File: src/rtl/align_dwsn_sched_pkg.sv
// Shared types and constants for the align_dwsn access scheduler.
package align_dwsn_sched_pkg;

  localparam int unsigned SRC_W = 2;

  localparam logic [SRC_W-1:0] SRC_C0  = 2'd0;
  localparam logic [SRC_W-1:0] SRC_C1  = 2'd1;
  localparam logic [SRC_W-1:0] SRC_SCR = 2'd2;

  typedef enum logic [1:0] {
    S_IDLE,
    S_RUN,
    S_DRAIN
  } scrub_state_e;

  typedef struct packed {
    logic             vld;
    logic [SRC_W-1:0] src;
  } ret_entry_t;

  // Memory return latency; never below one cycle.
  function automatic int unsigned calc_rdly(input int unsigned sram_delay,
                                            input int unsigned flopmem);
    return (sram_delay + flopmem < 1) ? 1 : sram_delay + flopmem;
  endfunction

endpackage

File: src/rtl/align_dwsn_retpipe.sv
// Read-return tracker: shifts {vld,src} alongside the memory read latency.
module align_dwsn_retpipe
  import align_dwsn_sched_pkg::*;
#(
  parameter int unsigned RDLY = 2
) (
  input  logic             clk,
  input  logic             rst,
  input  logic             load,
  input  logic [SRC_W-1:0] load_src,
  output logic             tail_vld,
  output logic [SRC_W-1:0] tail_src,
  output logic             scr_pend_c
);

  ret_entry_t stage [RDLY];

  always_ff @(posedge clk or posedge rst) begin
    if (rst) begin
      for (int unsigned i = 0; i < RDLY; i++) stage[i] <= '0;
    end else begin
      stage[0] <= '{vld: load, src: load_src};
      for (int unsigned i = 1; i < RDLY; i++) stage[i] <= stage[i-1];
    end
  end

  assign tail_vld = stage[RDLY-1].vld;
  assign tail_src = stage[RDLY-1].src;

  // Scrub reads still travelling; the entry at the tail is returning now.
  always_comb begin
    scr_pend_c = 1'b0;
    for (int unsigned i = 0; i + 1 < RDLY; i++) begin
      if (stage[i].vld && stage[i].src == SRC_SCR) scr_pend_c = 1'b1;
    end
  end

endmodule

File: src/rtl/align_dwsn_sched.sv
// Two-client round-robin arbiter with idle-cycle parity scrub and error log
// in front of a single-port align_dwsn memory.
module align_dwsn_sched
  import align_dwsn_sched_pkg::*;
#(
  parameter int unsigned WIDTH      = 32,
  parameter int unsigned BITADDR    = 10,
  parameter int unsigned NUMADDR    = 1024,
  parameter int unsigned BITPADR    = 10,
  parameter int unsigned SRAM_DELAY = 2,
  parameter int unsigned FLOPMEM    = 0,
  parameter int unsigned BITECNT    = 8
) (
  input  logic               clk,
  input  logic               rst,
  input  logic               c0_read,
  input  logic               c0_write,
  input  logic [BITADDR-1:0] c0_addr,
  input  logic [WIDTH-1:0]   c0_din,
  output logic               c0_gnt,
  output logic               c0_vld,
  output logic [WIDTH-1:0]   c0_dout,
  output logic               c0_serr,
  input  logic               c1_read,
  input  logic               c1_write,
  input  logic [BITADDR-1:0] c1_addr,
  input  logic [WIDTH-1:0]   c1_din,
  output logic               c1_gnt,
  output logic               c1_vld,
  output logic [WIDTH-1:0]   c1_dout,
  output logic               c1_serr,
  output logic               read,
  output logic               write,
  output logic [BITADDR-1:0] addr,
  output logic [WIDTH-1:0]   din,
  input  logic [WIDTH-1:0]   dout,
  input  logic               serr,
  input  logic [BITPADR-1:0] padr,
  input  logic               scrub_en,
  output logic               scrub_done,
  input  logic               err_clr,
  output logic               err_vld,
  output logic [BITPADR-1:0] err_padr,
  output logic [SRC_W-1:0]   err_src,
  output logic [BITECNT-1:0] err_cnt
);

  localparam int unsigned        RDLY      = calc_rdly(SRAM_DELAY, FLOPMEM);
  localparam logic [BITADDR-1:0] LAST_ADDR = BITADDR'(NUMADDR - 1);

  logic               req0, req1, gnt_scr, rr;
  logic [SRC_W-1:0]   load_src, tail_src;
  logic               tail_vld, scr_pend_c, ret_err;
  scrub_state_e       state, state_nxt;
  logic [BITADDR-1:0] ptr, ptr_nxt;

  // rr=0 prefers c0; scrub only takes cycles no client wants.
  always_comb begin
    req0    = c0_read | c0_write;
    req1    = c1_read | c1_write;
    c0_gnt  = req0 && (!req1 || !rr);
    c1_gnt  = req1 && (!req0 || rr);
    gnt_scr = (state == S_RUN) && scrub_en && !req0 && !req1;
  end

  always_comb begin
    read     = 1'b0;
    write    = 1'b0;
    addr     = '0;
    din      = '0;
    load_src = SRC_SCR;
    if (c0_gnt) begin
      read     = c0_read & ~c0_write;
      write    = c0_write;
      addr     = c0_addr;
      din      = c0_din;
      load_src = SRC_C0;
    end else if (c1_gnt) begin
      read     = c1_read & ~c1_write;
      write    = c1_write;
      addr     = c1_addr;
      din      = c1_din;
      load_src = SRC_C1;
    end else if (gnt_scr) begin
      read = 1'b1;
      addr = ptr;
    end
  end

  always_ff @(posedge clk or posedge rst) begin
    if (rst)         rr <= 1'b0;
    else if (c0_gnt) rr <= 1'b1;
    else if (c1_gnt) rr <= 1'b0;
  end

  align_dwsn_retpipe #(.RDLY(RDLY)) u_retpipe (
    .clk        (clk),
    .rst        (rst),
    .load       (read),
    .load_src   (load_src),
    .tail_vld   (tail_vld),
    .tail_src   (tail_src),
    .scr_pend_c (scr_pend_c)
  );

  always_ff @(posedge clk or posedge rst) begin
    if (rst) begin
      state <= S_IDLE;
      ptr   <= '0;
    end else begin
      state <= state_nxt;
      ptr   <= ptr_nxt;
    end
  end

  // Scrub walker; pointer is held across pauses so a pass resumes in place.
  always_comb begin
    state_nxt  = state;
    ptr_nxt    = ptr;
    scrub_done = 1'b0;
    case (state)
      S_IDLE: if (scrub_en) state_nxt = S_RUN;
      S_RUN: begin
        if (!scrub_en) begin
          state_nxt = S_IDLE;
        end else if (gnt_scr) begin
          if (ptr == LAST_ADDR) begin
            ptr_nxt   = '0;
            state_nxt = S_DRAIN;
          end else begin
            ptr_nxt = ptr + BITADDR'(1);
          end
        end
      end
      S_DRAIN: begin
        if (!scr_pend_c) begin
          scrub_done = 1'b1;
          state_nxt  = S_IDLE;
        end
      end
      default: state_nxt = S_IDLE;
    endcase
  end

  assign c0_vld  = tail_vld && (tail_src == SRC_C0);
  assign c1_vld  = tail_vld && (tail_src == SRC_C1);
  assign c0_dout = dout;
  assign c1_dout = dout;
  assign c0_serr = c0_vld && serr;
  assign c1_serr = c1_vld && serr;
  assign ret_err = tail_vld && serr;

  // First-error capture plus saturating count; a same-cycle error beats clear.
  always_ff @(posedge clk or posedge rst) begin
    if (rst) begin
      err_vld  <= 1'b0;
      err_padr <= '0;
      err_src  <= '0;
      err_cnt  <= '0;
    end else if (err_clr) begin
      err_vld  <= ret_err;
      err_padr <= ret_err ? padr : '0;
      err_src  <= ret_err ? tail_src : '0;
      err_cnt  <= ret_err ? BITECNT'(1) : '0;
    end else if (ret_err) begin
      if (err_cnt != '1) err_cnt <= err_cnt + BITECNT'(1);
      if (!err_vld) begin
        err_vld  <= 1'b1;
        err_padr <= padr;
        err_src  <= tail_src;
      end
    end
  end

endmodule

File: config.mk
export PLATFORM = asap7
export DESIGN_NAME = align_dwsn_sched
export DESIGN_NICKNAME = d
export VERILOG_FILES = /design/src/rtl/align_dwsn_sched_pkg.sv /design/src/rtl/align_dwsn_retpipe.sv /design/src/rtl/align_dwsn_sched.sv
export SDC_FILE = /design/constraint.sdc
export NUM_CORES = 1
export LEC_CHECK = 0
export ABC_AREA = 1
export BUFFER_PORTS_ARGS = -buffer_cell BUFx2_ASAP7_75t_R
export CORE_UTILIZATION = 39
export CORNER = WC
export DETAILED_ROUTE_END_ITERATION = 12
export PLACE_DENSITY_LB_ADDON = 0.08
export SETUP_SLACK_MARGIN = 50.0
export SKIP_LAST_GASP = 1
export SLEW_MARGIN = 20
export SYNTH_ARGS = -nofsm -noshare
export SYNTH_HDL_FRONTEND = slang
export SYNTH_HIERARCHICAL = 1
export SYNTH_MINIMUM_KEEP_SIZE = 0
export SYNTH_SLANG_ARGS = --single-unit
File: constraint.sdc
# times in ps, capacitances in fF
create_clock -name clk -period 420 [get_ports clk]
set_clock_uncertainty 15 [all_clocks]
set_input_delay 84 -clock clk [delete_from_list [all_inputs] [get_ports clk]]
set_output_delay 84 -clock clk [all_outputs]
set_load 5 [all_outputs]
File: asap7_excerpts/config.mk
# From asap7/config.mk (excerpt)
# The design's config.mk overrides what is set with ?=.
export DONT_USE_CELLS          = *x1p*_ASAP7* *xp*_ASAP7*
export DONT_USE_CELLS          += SDF* ICG*
export PLACE_DENSITY ?= 0.60
export MIN_ROUTING_LAYER       ?= M2
export MIN_CLK_ROUTING_LAYER   ?= M4
export MAX_ROUTING_LAYER       ?= M7
File: asap7_excerpts/tech.lef
# From asap7/lef/asap7_tech_1x_201209.lef (excerpt)
LAYER M1
  TYPE ROUTING ;
  DIRECTION VERTICAL ;
  PITCH 0.036 ;
  WIDTH 0.018 ;
END M1
LAYER M2
  TYPE ROUTING ;
  DIRECTION HORIZONTAL ;
  WIDTH 0.018 ;
  PITCH 0.045 0.036 ;
END M2
LAYER M3
  TYPE ROUTING ;
  DIRECTION VERTICAL ;
  PITCH 0.036 ;
  WIDTH 0.018 ;
END M3
LAYER M4
  TYPE ROUTING ;
  DIRECTION HORIZONTAL ;
  PITCH 0.048 ;
  WIDTH 0.024 ;
END M4
LAYER M5
  TYPE ROUTING ;
  DIRECTION VERTICAL ;
  PITCH 0.048 ;
  WIDTH 0.024 ;
END M5
LAYER M6
  TYPE ROUTING ;
  DIRECTION HORIZONTAL ;
  PITCH 0.064 ;
  WIDTH 0.032 ;
END M6
LAYER M7
  TYPE ROUTING ;
  DIRECTION VERTICAL ;
  PITCH 0.064 ;
  WIDTH 0.032 ;
  TYPE ROUTING ;
  DIRECTION VERTICAL ;
END M7
# From asap7/lef/asap7sc7p5t_28_R_1x_220121a.lef (excerpt)
SITE asap7sc7p5t
  CLASS CORE ;
  SIZE 0.054 BY 0.270 ;
END asap7sc7p5t
File: asap7_excerpts/setRC.tcl
# From asap7/setRC.tcl (excerpt)
# kohm/um and fF/um, for estimates until the routed wires are extracted.
set_layer_rc -layer M2 -resistance 4.62311E-02 -capacitance 1.84542E-01
set_layer_rc -layer M3 -resistance 3.63251E-02 -capacitance 1.53955E-01
set_layer_rc -layer M4 -resistance 2.03083E-02 -capacitance 1.89434E-01
set_layer_rc -layer M5 -resistance 1.93005E-02 -capacitance 1.71593E-01
set_layer_rc -layer M6 -resistance 1.18619E-02 -capacitance 1.76146E-01
set_layer_rc -layer M7 -resistance 1.25311E-02 -capacitance 1.47030E-01
set_wire_rc -signal -resistance 3.23151E-02 -capacitance 1.73323E-01
set_wire_rc -clock -resistance 5.13971E-02 -capacitance 1.44549E-01
File: asap7_excerpts/cells.lib
/* Parts of the Liberty data used for synthesis and timing (excerpt, values as in the source).
   Cells: for some kinds of gate, the type with the most total area after synthesis (run 1). It also
   covers part of the worst setup path after layout (run 1). Some of that path's arcs have their
   delay table, with only the index points near the path's slews and loads. Units and nominal
   conditions, the same in each file, are given once. Everything else is left out. */
/* asap7/lib/NLDM/asap7sc7p5t_AO_RVT_SS_nldm_211120.lib.gz */
library (asap7sc7p5t_AO_RVT_SS_nldm_211120) {
  delay_model : table_lookup;
  capacitive_load_unit (1,ff);
  leakage_power_unit : "1pW";
  time_unit : "1ps";
  voltage_unit : "1V";
  input_threshold_pct_fall : 50;
  input_threshold_pct_rise : 50;
  nom_temperature : 100;
  nom_voltage : 0.63;
  output_threshold_pct_fall : 50;
  output_threshold_pct_rise : 50;
  slew_lower_threshold_pct_fall : 10;
  slew_lower_threshold_pct_rise : 10;
  slew_upper_threshold_pct_fall : 90;
  slew_upper_threshold_pct_rise : 90;
  operating_conditions (PVT_0P63V_100C) {
    process : 1;
    temperature : 100;
    voltage : 0.63;
  }
  cell (AO32x1_ASAP7_75t_R) {
    area : 0.11664;
    leakage_power () {
      value : 1602.66;
    }
    pin (Y) {
      direction : output;
      function : "(A1 * A2 * A3) + (B1 * B2)";
      max_capacitance : 46.08;
    }
    pin (A1) {
      direction : input;
      capacitance : 0.466978;
    }
    pin (A2) {
      direction : input;
      capacitance : 0.382854;
    }
    pin (A3) {
      direction : input;
      capacitance : 0.431154;
    }
    pin (B1) {
      direction : input;
      capacitance : 0.415392;
    }
    pin (B2) {
      direction : input;
      capacitance : 0.373094;
    }
  }
}
/* asap7/lib/NLDM/asap7sc7p5t_INVBUF_RVT_SS_nldm_220122.lib.gz */
library (asap7sc7p5t_INVBUF_RVT_SS_nldm_211120) {
  lu_table_template (delay_template_7x7_x1) {
    variable_1 : input_net_transition;
    variable_2 : total_output_net_capacitance;
  }
  cell (BUFx2_ASAP7_75t_R) {
    area : 0.0729;
    leakage_power () {
      value : 1885.9;
    }
    pin (Y) {
      direction : output;
      function : "A";
      max_capacitance : 92.16;
    }
    pin (A) {
      direction : input;
      capacitance : 0.5065;
    }
  }
  cell (BUFx6f_ASAP7_75t_R) {
    area : 0.1458;
    pin (Y) {
      direction : output;
      function : "A";
      max_capacitance : 184.32;
      timing () {
        related_pin : "A";
        timing_sense : positive_unate;
        timing_type : combinational;
        cell_fall (delay_template_7x7_x1) {
          index_1 ("10, 20, 40");
          index_2 ("2.88, 5.76");
          values ( \
            "25.3251, 28.6431", \
            "28.8082, 32.1925", \
            "35.6888, 39.0962" \
          );
        }
      }
    }
    pin (A) {
      direction : input;
      capacitance : 1.11924;
    }
  }
}
/* asap7/lib/NLDM/asap7sc7p5t_SEQ_RVT_SS_nldm_220123.lib */
library (asap7sc7p5t_SEQ_RVT_SS_nldm_220123) {
  lu_table_template (delay_template_7x7) {
    variable_1 : input_net_transition;
    variable_2 : total_output_net_capacitance;
  }
  cell (DFFASRHQNx1_ASAP7_75t_R) {
    area : 0.37908;
    leakage_power () {
      value : 4004.39;
    }
    pin (QN) {
      direction : output;
      function : "IQN";
      max_capacitance : 46.08;
      timing () {
        related_pin : "CLK";
        timing_sense : non_unate;
        timing_type : rising_edge;
        cell_fall (delay_template_7x7) {
          index_1 ("20, 40");
          index_2 ("1.44, 2.88");
          values ( \
            "95.2297, 109.433", \
            "102.134, 116.347" \
          );
        }
      }
    }
    pin (CLK) {
      direction : input;
      capacitance : 0.433982;
    }
    pin (D) {
      direction : input;
      capacitance : 0.527811;
    }
    pin (RESETN) {
      direction : input;
      capacitance : 0.704025;
    }
    pin (SETN) {
      direction : input;
      capacitance : 1.02641;
    }
    ff (IQN,IQNN) {
      clear : "!SETN";
      clocked_on : "CLK";
      next_state : "!D";
      preset : "!RESETN";
    }
  }
}
/* asap7/lib/NLDM/asap7sc7p5t_SIMPLE_RVT_SS_nldm_211120.lib.gz */
library (asap7sc7p5t_SIMPLE_RVT_SS_nldm_211120) {
  lu_table_template (delay_template_7x7_x1) {
    variable_1 : input_net_transition;
    variable_2 : total_output_net_capacitance;
  }
  cell (AND3x1_ASAP7_75t_R) {
    area : 0.08748;
    leakage_power () {
      value : 1507.8;
    }
    pin (Y) {
      direction : output;
      function : "(A * B * C)";
      max_capacitance : 46.08;
    }
    pin (A) {
      direction : input;
      capacitance : 0.548668;
    }
    pin (B) {
      direction : input;
      capacitance : 0.511133;
    }
    pin (C) {
      direction : input;
      capacitance : 0.510343;
    }
  }
  cell (NAND2x1_ASAP7_75t_R) {
    area : 0.08748;
    leakage_power () {
      value : 1019.9;
    }
    pin (Y) {
      direction : output;
      function : "(!A) + (!B)";
      max_capacitance : 46.08;
      timing () {
        related_pin : "B";
        timing_sense : negative_unate;
        timing_type : combinational;
        cell_rise (delay_template_7x7_x1) {
          index_1 ("40, 80, 160");
          index_2 ("0.72, 1.44, 2.88");
          values ( \
            "23.1055, 29.3877, 39.2225", \
            "30.7731, 39.3122, 52.6255", \
            "41.2719, 53.0757, 71.5333" \
          );
        }
      }
    }
    pin (A) {
      direction : input;
      capacitance : 0.924899;
    }
    pin (B) {
      direction : input;
      capacitance : 0.924444;
    }
  }
  cell (NOR2x1_ASAP7_75t_R) {
    area : 0.08748;
    pin (Y) {
      direction : output;
      function : "(!A * !B)";
      max_capacitance : 46.08;
      timing () {
        related_pin : "B";
        timing_sense : negative_unate;
        timing_type : combinational;
        cell_fall (delay_template_7x7_x1) {
          index_1 ("10, 20, 40, 80");
          index_2 ("0.72, 1.44, 2.88, 5.76");
          values ( \
            "11.8605, 15.5936, 22.746, 36.7519", \
            "15.4593, 19.281, 26.4083, 40.5106", \
            "20.5977, 25.8017, 33.9297, 48.0459", \
            "27.8939, 35.2207, 46.3748, 63.4005" \
          );
        }
      }
    }
    pin (A) {
      direction : input;
      capacitance : 0.940205;
    }
    pin (B) {
      direction : input;
      capacitance : 0.955654;
    }
  }
  cell (OR3x2_ASAP7_75t_R) {
    area : 0.10206;
    pin (Y) {
      direction : output;
      function : "(A) + (B) + (C)";
      max_capacitance : 92.16;
      timing () {
        related_pin : "A";
        timing_sense : positive_unate;
        timing_type : combinational;
        cell_fall (delay_template_7x7_x1) {
          index_1 ("10, 20, 40");
          index_2 ("1.44, 2.88");
          values ( \
            "51.9509, 58.3748", \
            "54.0732, 60.5037", \
            "59.2447, 65.664" \
          );
        }
      }
    }
    pin (A) {
      direction : input;
      capacitance : 0.54974;
    }
    pin (B) {
      direction : input;
      capacitance : 0.50876;
    }
    pin (C) {
      direction : input;
      capacitance : 0.538296;
    }
  }
}
* The excerpt's cells in the synthesized netlist (run 1) *
instances and area
  cell type                      number  area of all instances (sq um)
  DFFASRHQNx1                    40      15.163
  BUFx2                          110     8.019
  AO32x1                         32      3.732
  NAND2x1                        33      2.887
  AND3x1                         32      2.799
  NOR2x1                         21      1.837
  BUFx6f                         1       0.146
  types not in the excerpt (22)  129     11.256
  all cells                      398     45.840

* Worst setup path after layout (run 1), arc by arc *
Loads are pin plus wire capacitance. Wire resistance can move a delay away from a plain table lookup.

start of the path
  path type = reg-to-output
  launch clock arrival = 81.9 ps

arc by arc
  cell type    pins       transitions   input wire delay (ps)  input slew (ps)  load capacitance (fF)  cell delay (ps)
  DFFASRHQNx1  CLK to QN  rise to fall  0.0                    37.6             1.60                   102.8
  NAND2x1      B to Y     fall to rise  0.2                    46.6             1.53                   31.6
  NOR2x1       B to Y     rise to fall  0.1                    35.6             2.91                   32.2
  NAND2x2      B to Y     fall to rise  0.4                    41.8             3.61                   32.5
  BUFx6f       A to Y     rise to rise  0.1                    38.0             8.27                   38.4
  NOR2x1       B to Y     rise to fall  0.7                    26.8             0.85                   18.0
  OR3x2        A to Y     fall to fall  0.1                    28.5             1.31                   55.7
  BUFx6f       A to Y     fall to fall  0.2                    22.1             5.38                   32.1

at the end point
  arrival = 427.8 ps
  required time = 321.0 ps
  path slack = -106.8 ps

==> results of run 1 <==
## synthesized netlist by cell type
cell type and count:
AO22x1 13, INVx2 1, NOR2x1 21, INVx4 1, TIEHIx1 2, INVx1 50
AO21x1 7, BUFx12f 1, AO32x1 32, OR3x1 10, OA21x2 4, NOR3x2 1
AND2x4 1, AND3x1 32, NAND2x2 1, BUFx3 3, OAI21x1 4, AND2x2 9
NOR2x2 3, NAND2x1 33, XOR2x2 5, OR2x2 2, BUFx4f 1, AOI21x1 6
NOR3x1 1, DFFASRHQNx1 40, BUFx2 110, BUFx6f 1, NAND3x1 3
## placed cells by master (no fill, tap or decap), types with 3 or more instances in the layout
| cell type | synthesis | routed |
|---|---|---|
| AO32x1 | 32 | 32 |
| BUFx2 | 110 | 158 |
| AOI21x1 | 6 | 6 |
| BUFx4 | 0 | 5 |
| OR3x2 | 0 | 9 |
| NOR2x2 | 3 | 6 |
| NAND3x1 | 3 | 3 |
| OAI21x1 | 4 | 4 |
| TIEHIx1 | 2 | 40 |
| DFFASRHQNx1 | 40 | 40 |
| AND2x2 | 9 | 8 |
| NAND2x1 | 33 | 30 |
| AO22x1 | 13 | 12 |
| OA21x2 | 4 | 4 |
| BUFx6f | 1 | 25 |
| NOR2x1 | 21 | 18 |
| NAND2x2 | 1 | 4 |
| BUFx12f | 1 | 3 |
| XOR2x2 | 5 | 5 |
| AND3x1 | 32 | 32 |
| INVx2 | 1 | 9 |
| BUFx3 | 3 | 50 |
| INVx1 | 50 | 41 |
| AO21x1 | 7 | 6 |
## registers in the layout (all words and copies together) (netlist names)
register	cells
u_retpipe/tail_src	2
u_retpipe/stage	3
err_padr	10
err_src	2
err_vld	1
rr	1
ptr	10
u_retpipe/tail_vld	1
err_cnt	8
state	2
## power groups by stage
stage / Combinational [W] / Clock [W] / Sequential [W]
floorplan: 0.000124 / 0 / 0.0000847
global placement: 0.000130 / 0 / 0.0000846
detailed placement: 0.000131 / 0 / 0.0000846
CTS: 0.000148 / 0.0000559 / 0.0000829
global route: 0.000161 / 0.0000591 / 0.0000835
finish: 0.000155 / 0.0000548 / 0.0000828
## layer usage
| metal | global-route usage | up-vias |
|---|---|---|
| M6 | 0.00419 | 0 |
| M1 | - | 1507 |
| M7 | 0 | - |
| M3 | 0.144 | 279 |
| M5 | 0.0402 | 21 |
| M2 | 0.167 | 1954 |
| M4 | 0.0529 | 159 |
## critical path: stages, from the launching register on
cell	delay (ps)
DFFASRHQNx1	103
NAND2x1	32
NOR2x1	32
NAND2x2	33
BUFx6f	38
NOR2x1	18
OR3x2	56
BUFx6f	32
## logic make-up after synthesis
| kind of cell | after synthesis |
|---|---|
| xor+xnor | 5 |
| compound gates | 66 |
| buf+inv | 168 |
| simple gates | 117 |
| other cells | 2 |
| flops | 40 |
## layout make-up
cell class / count / area (sq um) / share of cell area
clock inverter: 1 / 0.0875 / 0.00138
inverter: 52 / 2.48 / 0.0391
clock buffer: 6 / 0.714 / 0.0113
tie: 40 / 1.75 / 0.0276
sequential: 40 / 15.2 / 0.239
tap: 78 / 2.27 / 0.0359
timing repair buffer: 239 / 20.8 / 0.328
multi-input combinational: 188 / 20.1 / 0.317
## through the flow
step	setup slack (ps)	cell area, sq um	util
detailed placement	-45.7	56.5	0.497
CTS	-118	60.8	0.535
floorplan	0.548	48.6	-
finish	-107	63.3	0.557
global route	-129	63.3	0.557
global placement	-41.8	56.5	0.497
## repair_timing
action | 4_1_cts | 5_1_grt
setup buffers | 17 | 15
hold buffers | 1 | 0
setup endpoints to repair | 67 | 72
gates resized for setup | 92 | 29
gates cloned | 1 | 3
hold endpoints to repair | 1 | 0
pin swaps | 21 | 39
## how the worst max path moves through the flow
stage	from	end	slack, ps	cells past startpoint
2_1_floorplan	c1_read	addr[2]	0.5	7
3_3_place_gp	c1_read	addr[5]	-42	6
3_5_place_dp	c1_read	addr[8]	-46	6
4_1_cts	state[1]	addr[7]	-118	7
5_1_grt	state[1]	addr[8]	-129	7
6_report	state[1]	addr[8]	-107	7
==> flow_metrics.py, run 1 <==
metrics = {
    "floorplan": {
        "pin_count": 271,
        "placementRows": 39,
        "die_x_um": 12.8,
        "core_sq_um": 114,
        "die_y_um": 12.8,
        "fp.dieArea_sq_um": 165,
        "start_util": 0.403,
    },
    "setup_path": {
        "cp.arrival_ps": 428,
        "required_ps": 321,
        "setup.worst_path.class": "flop to primary output",
        "r2r_start": "state[1]",
        "critPathLaunchType": "flop",
        "r2r-end": "ptr[8]",
        "worst-r2r-cell-count": 9,
        "cp_max_fo": 8,
        "r2r_slack_ps": -6,
        "end_kind": "primary output",
    },
    "hold_path": {
        "min_from": "padr[1]",
        "worstHoldEndpoint": "err_padr[1]",
        "holdPathStages": 2,
        "hp-class": "primary input to flop",
    },
    "detailed_routing": {
        "wirelength_um": 1150,
        "drt-m2-wl_um": 391,
        "viasPerCell": 6.09,
        "drc_errors": 0,
        "drt_iter0_drc": 46,
        "highest_layer": "M6",
        "wl_per_cell_um": 1.79,
        "num_vias": 3920,
        "first_pass_iters": 4,
        "dr_wl_m4_um": 168,
        "ant_nets": 0,
        "wl_m3_um": 495,
    },
    "yosys": {
        "synth_comb_area_leader": "buffers and inverters",
        "ys_types": 29,
        "yosys.area.top_type": "DFFASRHQNx1",
        "syn_area_per_cell_sq_um": 0.115,
        "syn_inst": 398,
        "synth_fa_ha_area_frac": 0,
        "synth_xor_area_frac": 0.0175,
        "yosysSeqAreaShare": 0.331,
        "synthTopCellsByArea": "DFFASRHQNx1 (33%), BUFx2 (17%), AO32x1 (8.1%)",
        "yosys_register_bits": 40,
        "synth_compound_area_frac": 0.166,
        "synth-simple-area-share": 0.240,
        "synthesis.area_sq_um": 45.8,
        "synth_top_area_share": 0.331,
        "yosysWarnings": 33,
    },
    "layout": {
        "drive_above_1_share": 0.530,
        "finalNetCount": 701,
        "fin_cells": 644,
        "fillers": 666,
        "synthToLayoutAreaGrowth_pct": 38.2,
        "antenna_cells": 0,
    },
    "clock_tree": {
        "cts_max_level": 2,
        "clkTransAtPathRegs_ps": 38,
        "cts.path.max_buffers": 2,
        "cts_buffers": 5,
        "cts_sinks": 40,
        "cts_tree": "built",
        "clock_latency_ps": 82,
        "clock-root-buffer": "BUFx4",
    },
    "power_and_ir_drop": {
        "combPwrFrac": 0.529,
        "p_seq_frac": 0.283,
        "ir_drop_mv": 2.48,
        "p_sw_w": 0.000118,
        "fin_total_pwr_w": 0.000292,
        "switching_share": 0.402,
        "pwr_density_cell_mw_per_mm2": 4620,
        "power.leakage_nw": 756,
        "p_clk_frac": 0.187,
        "p_int_w": 0.000174,
    },
    "sta": {
        "slew_headroom": 0.625,
        "finalCritPeriodShare": 1.25,
        "hold_viol": 0,
        "whs_ps": 14.4,
        "fin_ws_ps": -107,
        "slew_violations": 0,
        "fmax_ghz": 1.90,
        "rsz0062_at_grt": "true",
        "setup_violations": 48,
        "worst_pin_slew_ps": 120,
        "fin_setup_tns_ps": -3637,
        "post-route-min-period_ps": 527,
    },
    "global_route": {
        "overflow": 0,
        "first_global_vias": 3774,
        "grt_max_degree": 41,
        "grt_use_total": 0.0816,
        "grt_pass1_wl_um": 1770,
    },
    "job": {
        "drv_cap": 0,
    },
    "placed_design": {
        "dp_hpwl_um": 891,
        "io_buffers": 174,
        "gp_congestion": 0.557,
        "place_inst": 598,
    },
    "run_status": {
        "status": "finished, violations left",
        "violations": "setup timing",
    },
}
(Power assumes the default switching activity.)
==> run 2: changes to the inputs <==
Settings changed: CORE_ASPECT_RATIO from default to 0.9, SKIP_CTS_REPAIR_TIMING from default to 1.
==> flow_metrics.py, run 2 (synthesis gave the netlist of run 1 again) <==
metrics = {
    "run_status": {
        "status": "finished, violations left",
        "violations": "setup timing",
    },
    "floorplan": {
        "die_y_um": 12.3,
        "placementRows": 37,
        "fp.dieArea_sq_um": 165,
        "die_x_um": 13.4,
        "start_util": 0.403,
        "core_sq_um": 114,
        "pin_count": 271,
    },
    "clock_tree": {
        "cts_sinks": 40,
        "cts_tree": "built",
        "cts_max_level": 2,
        "cts_buffers": 5,
        "cts.path.max_buffers": 2,
        "clkTransAtPathRegs_ps": 40,
        "clock_latency_ps": 82,
        "clock-root-buffer": "BUFx4",
    },
    "sta": {
        "rsz0062_at_grt": "true",
        "finalCritPeriodShare": 1.27,
        "hold_viol": 0,
        "slew_violations": 0,
        "fin_ws_ps": -113,
        "fmax_ghz": 1.87,
        "setup_violations": 48,
        "post-route-min-period_ps": 533,
        "worst_pin_slew_ps": 134,
        "slew_headroom": 0.582,
    },
    "hold_path": {
        "min_from": "padr[8]",
        "hp-class": "primary input to flop",
    },
    "layout": {
        "fin_util": 0.556,
        "finalNetCount": 701,
        "drive_above_1_share": 0.534,
        "synthToLayoutAreaGrowth_pct": 38.2,
        "layout_common_cells": "BUFx2 (153), BUFx3 (56), INVx1 (42), DFFASRHQNx1 (40), TIEHIx1 (40)",
        "largestRegisters": "err_padr (10), ptr (10), err_cnt (8)",
        "fin_cells": 641,
        "stdcell_area_sq_um": 63.3,
        "final_common_cell": "BUFx2",
        "fillers": 686,
        "antenna_cells": 0,
    },
    "setup_path": {
        "setup.worst_path.class": "flop to primary output",
        "r2r_slack_ps": -11,
        "required_ps": 321,
        "end_kind": "primary output",
        "critPathLaunchType": "flop",
        "crit_path_start": "state[1]",
        "r2r_start": "state[1]",
        "cp_max_fo": 8,
        "cp.arrival_ps": 434,
    },
    "power_and_ir_drop": {
        "p_int_w": 0.000168,
        "p_seq_frac": 0.282,
        "p_clk_frac": 0.182,
        "ir_drop_mv": 1.48,
        "combPwrFrac": 0.537,
        "p_sw_w": 0.000122,
        "power.leakage_nw": 755,
        "pwr_density_cell_mw_per_mm2": 4590,
        "switching_share": 0.420,
    },
    "detailed_routing": {
        "first_pass_iters": 4,
        "num_vias": 4025,
        "wirelength_um": 1200,
        "viasPerCell": 6.28,
        "wl_per_cell_um": 1.87,
        "drt_iter0_drc": 53,
        "drc_errors": 0,
        "ant_nets": 0,
    },
    "global_route": {
        "grt_pass1_wl_um": 1750,
        "overflow": 0,
        "grt_use_total": 0.0810,
        "first_global_vias": 3754,
        "grt_max_degree": 35,
    },
    "placed_design": {
        "io_buffers": 174,
        "gp_congestion": 0.582,
        "place_inst": 599,
        "dp_hpwl_um": 931,
        "post_dp_cell_area_sq_um": 56.8,
    },
    "job": {
        "drv_cap": 0,
    },
}
run 2: worst paths after layout:
check                                          end  depth (start not counted)
min in group asynchronous              err_padr[5]                          3
worst max-delay path                       addr[6]                          7
worst min-delay path                   err_padr[8]                          2
max in group asynchronous                   ptr[4]                          5
worst min register to register  u_retpipe/tail_vld                          1
worst max register to register              ptr[5]                         10
run 2: cell type report:
class,count,area [sq um],area share
tie cells,40,1.75,0.0276
multi-input cells,189,20.5,0.323
repair buffers,238,20.6,0.325
clock buffers,5,0.510,0.00806
inverters,52,2.45,0.0387
well taps,74,2.16,0.0341
flip-flops and latches,40,15.2,0.239
clock inverters,3,0.277,0.00437
run 2: worst max-delay path: stages, from the launching register on:
cell,delay (ps)
DFFASRHQNx1,102
NAND2x1,32
NOR2x1,33
NAND2x2,31
BUFx6f,37
NOR2x1,18
OR3x2,52
BUFx2,43
run 2: power groups by stage:
stage / Combinational (W) / Clock [W] / Sequential [W]
after global placement: 0.000133 / 0 / 0.0000843
final: 0.000156 / 0.0000529 / 0.0000820
after detailed placement: 0.000133 / 0 / 0.0000842
after CTS: 0.000134 / 0.0000543 / 0.0000823
after global routing: 0.000162 / 0.0000561 / 0.0000826
after floorplan: 0.000124 / 0 / 0.0000847
run 2: through the flow:
stage / hold slack [ps] / total power, W / setup slack [ps] / TNS, ps
6_report: 12.4 / 0.000291 / -113 / -3611
4_1_cts: -2.57 / 0.000270 / -118 / -4037
5_1_grt: 9.99 / 0.000301 / -133 / -4314
3_3_place_gp: 69.7 / 0.000218 / -29.0 / -853
2_1_floorplan: 60.0 / 0.000209 / 0.548 / 0
3_5_place_dp: 70.1 / 0.000217 / -30.2 / -943
run 2: per-layer routing:
layer / track usage / up-vias / routed length, um
M1: - / 1508 / -
M5: 0.0237 / 61 / 77
M4: 0.0711 / 126 / 200
M6: 0.0150 / 0 / 19
M2: 0.165 / 2030 / 413
M7: 0 / - / 0
M3: 0.136 / 300 / 491
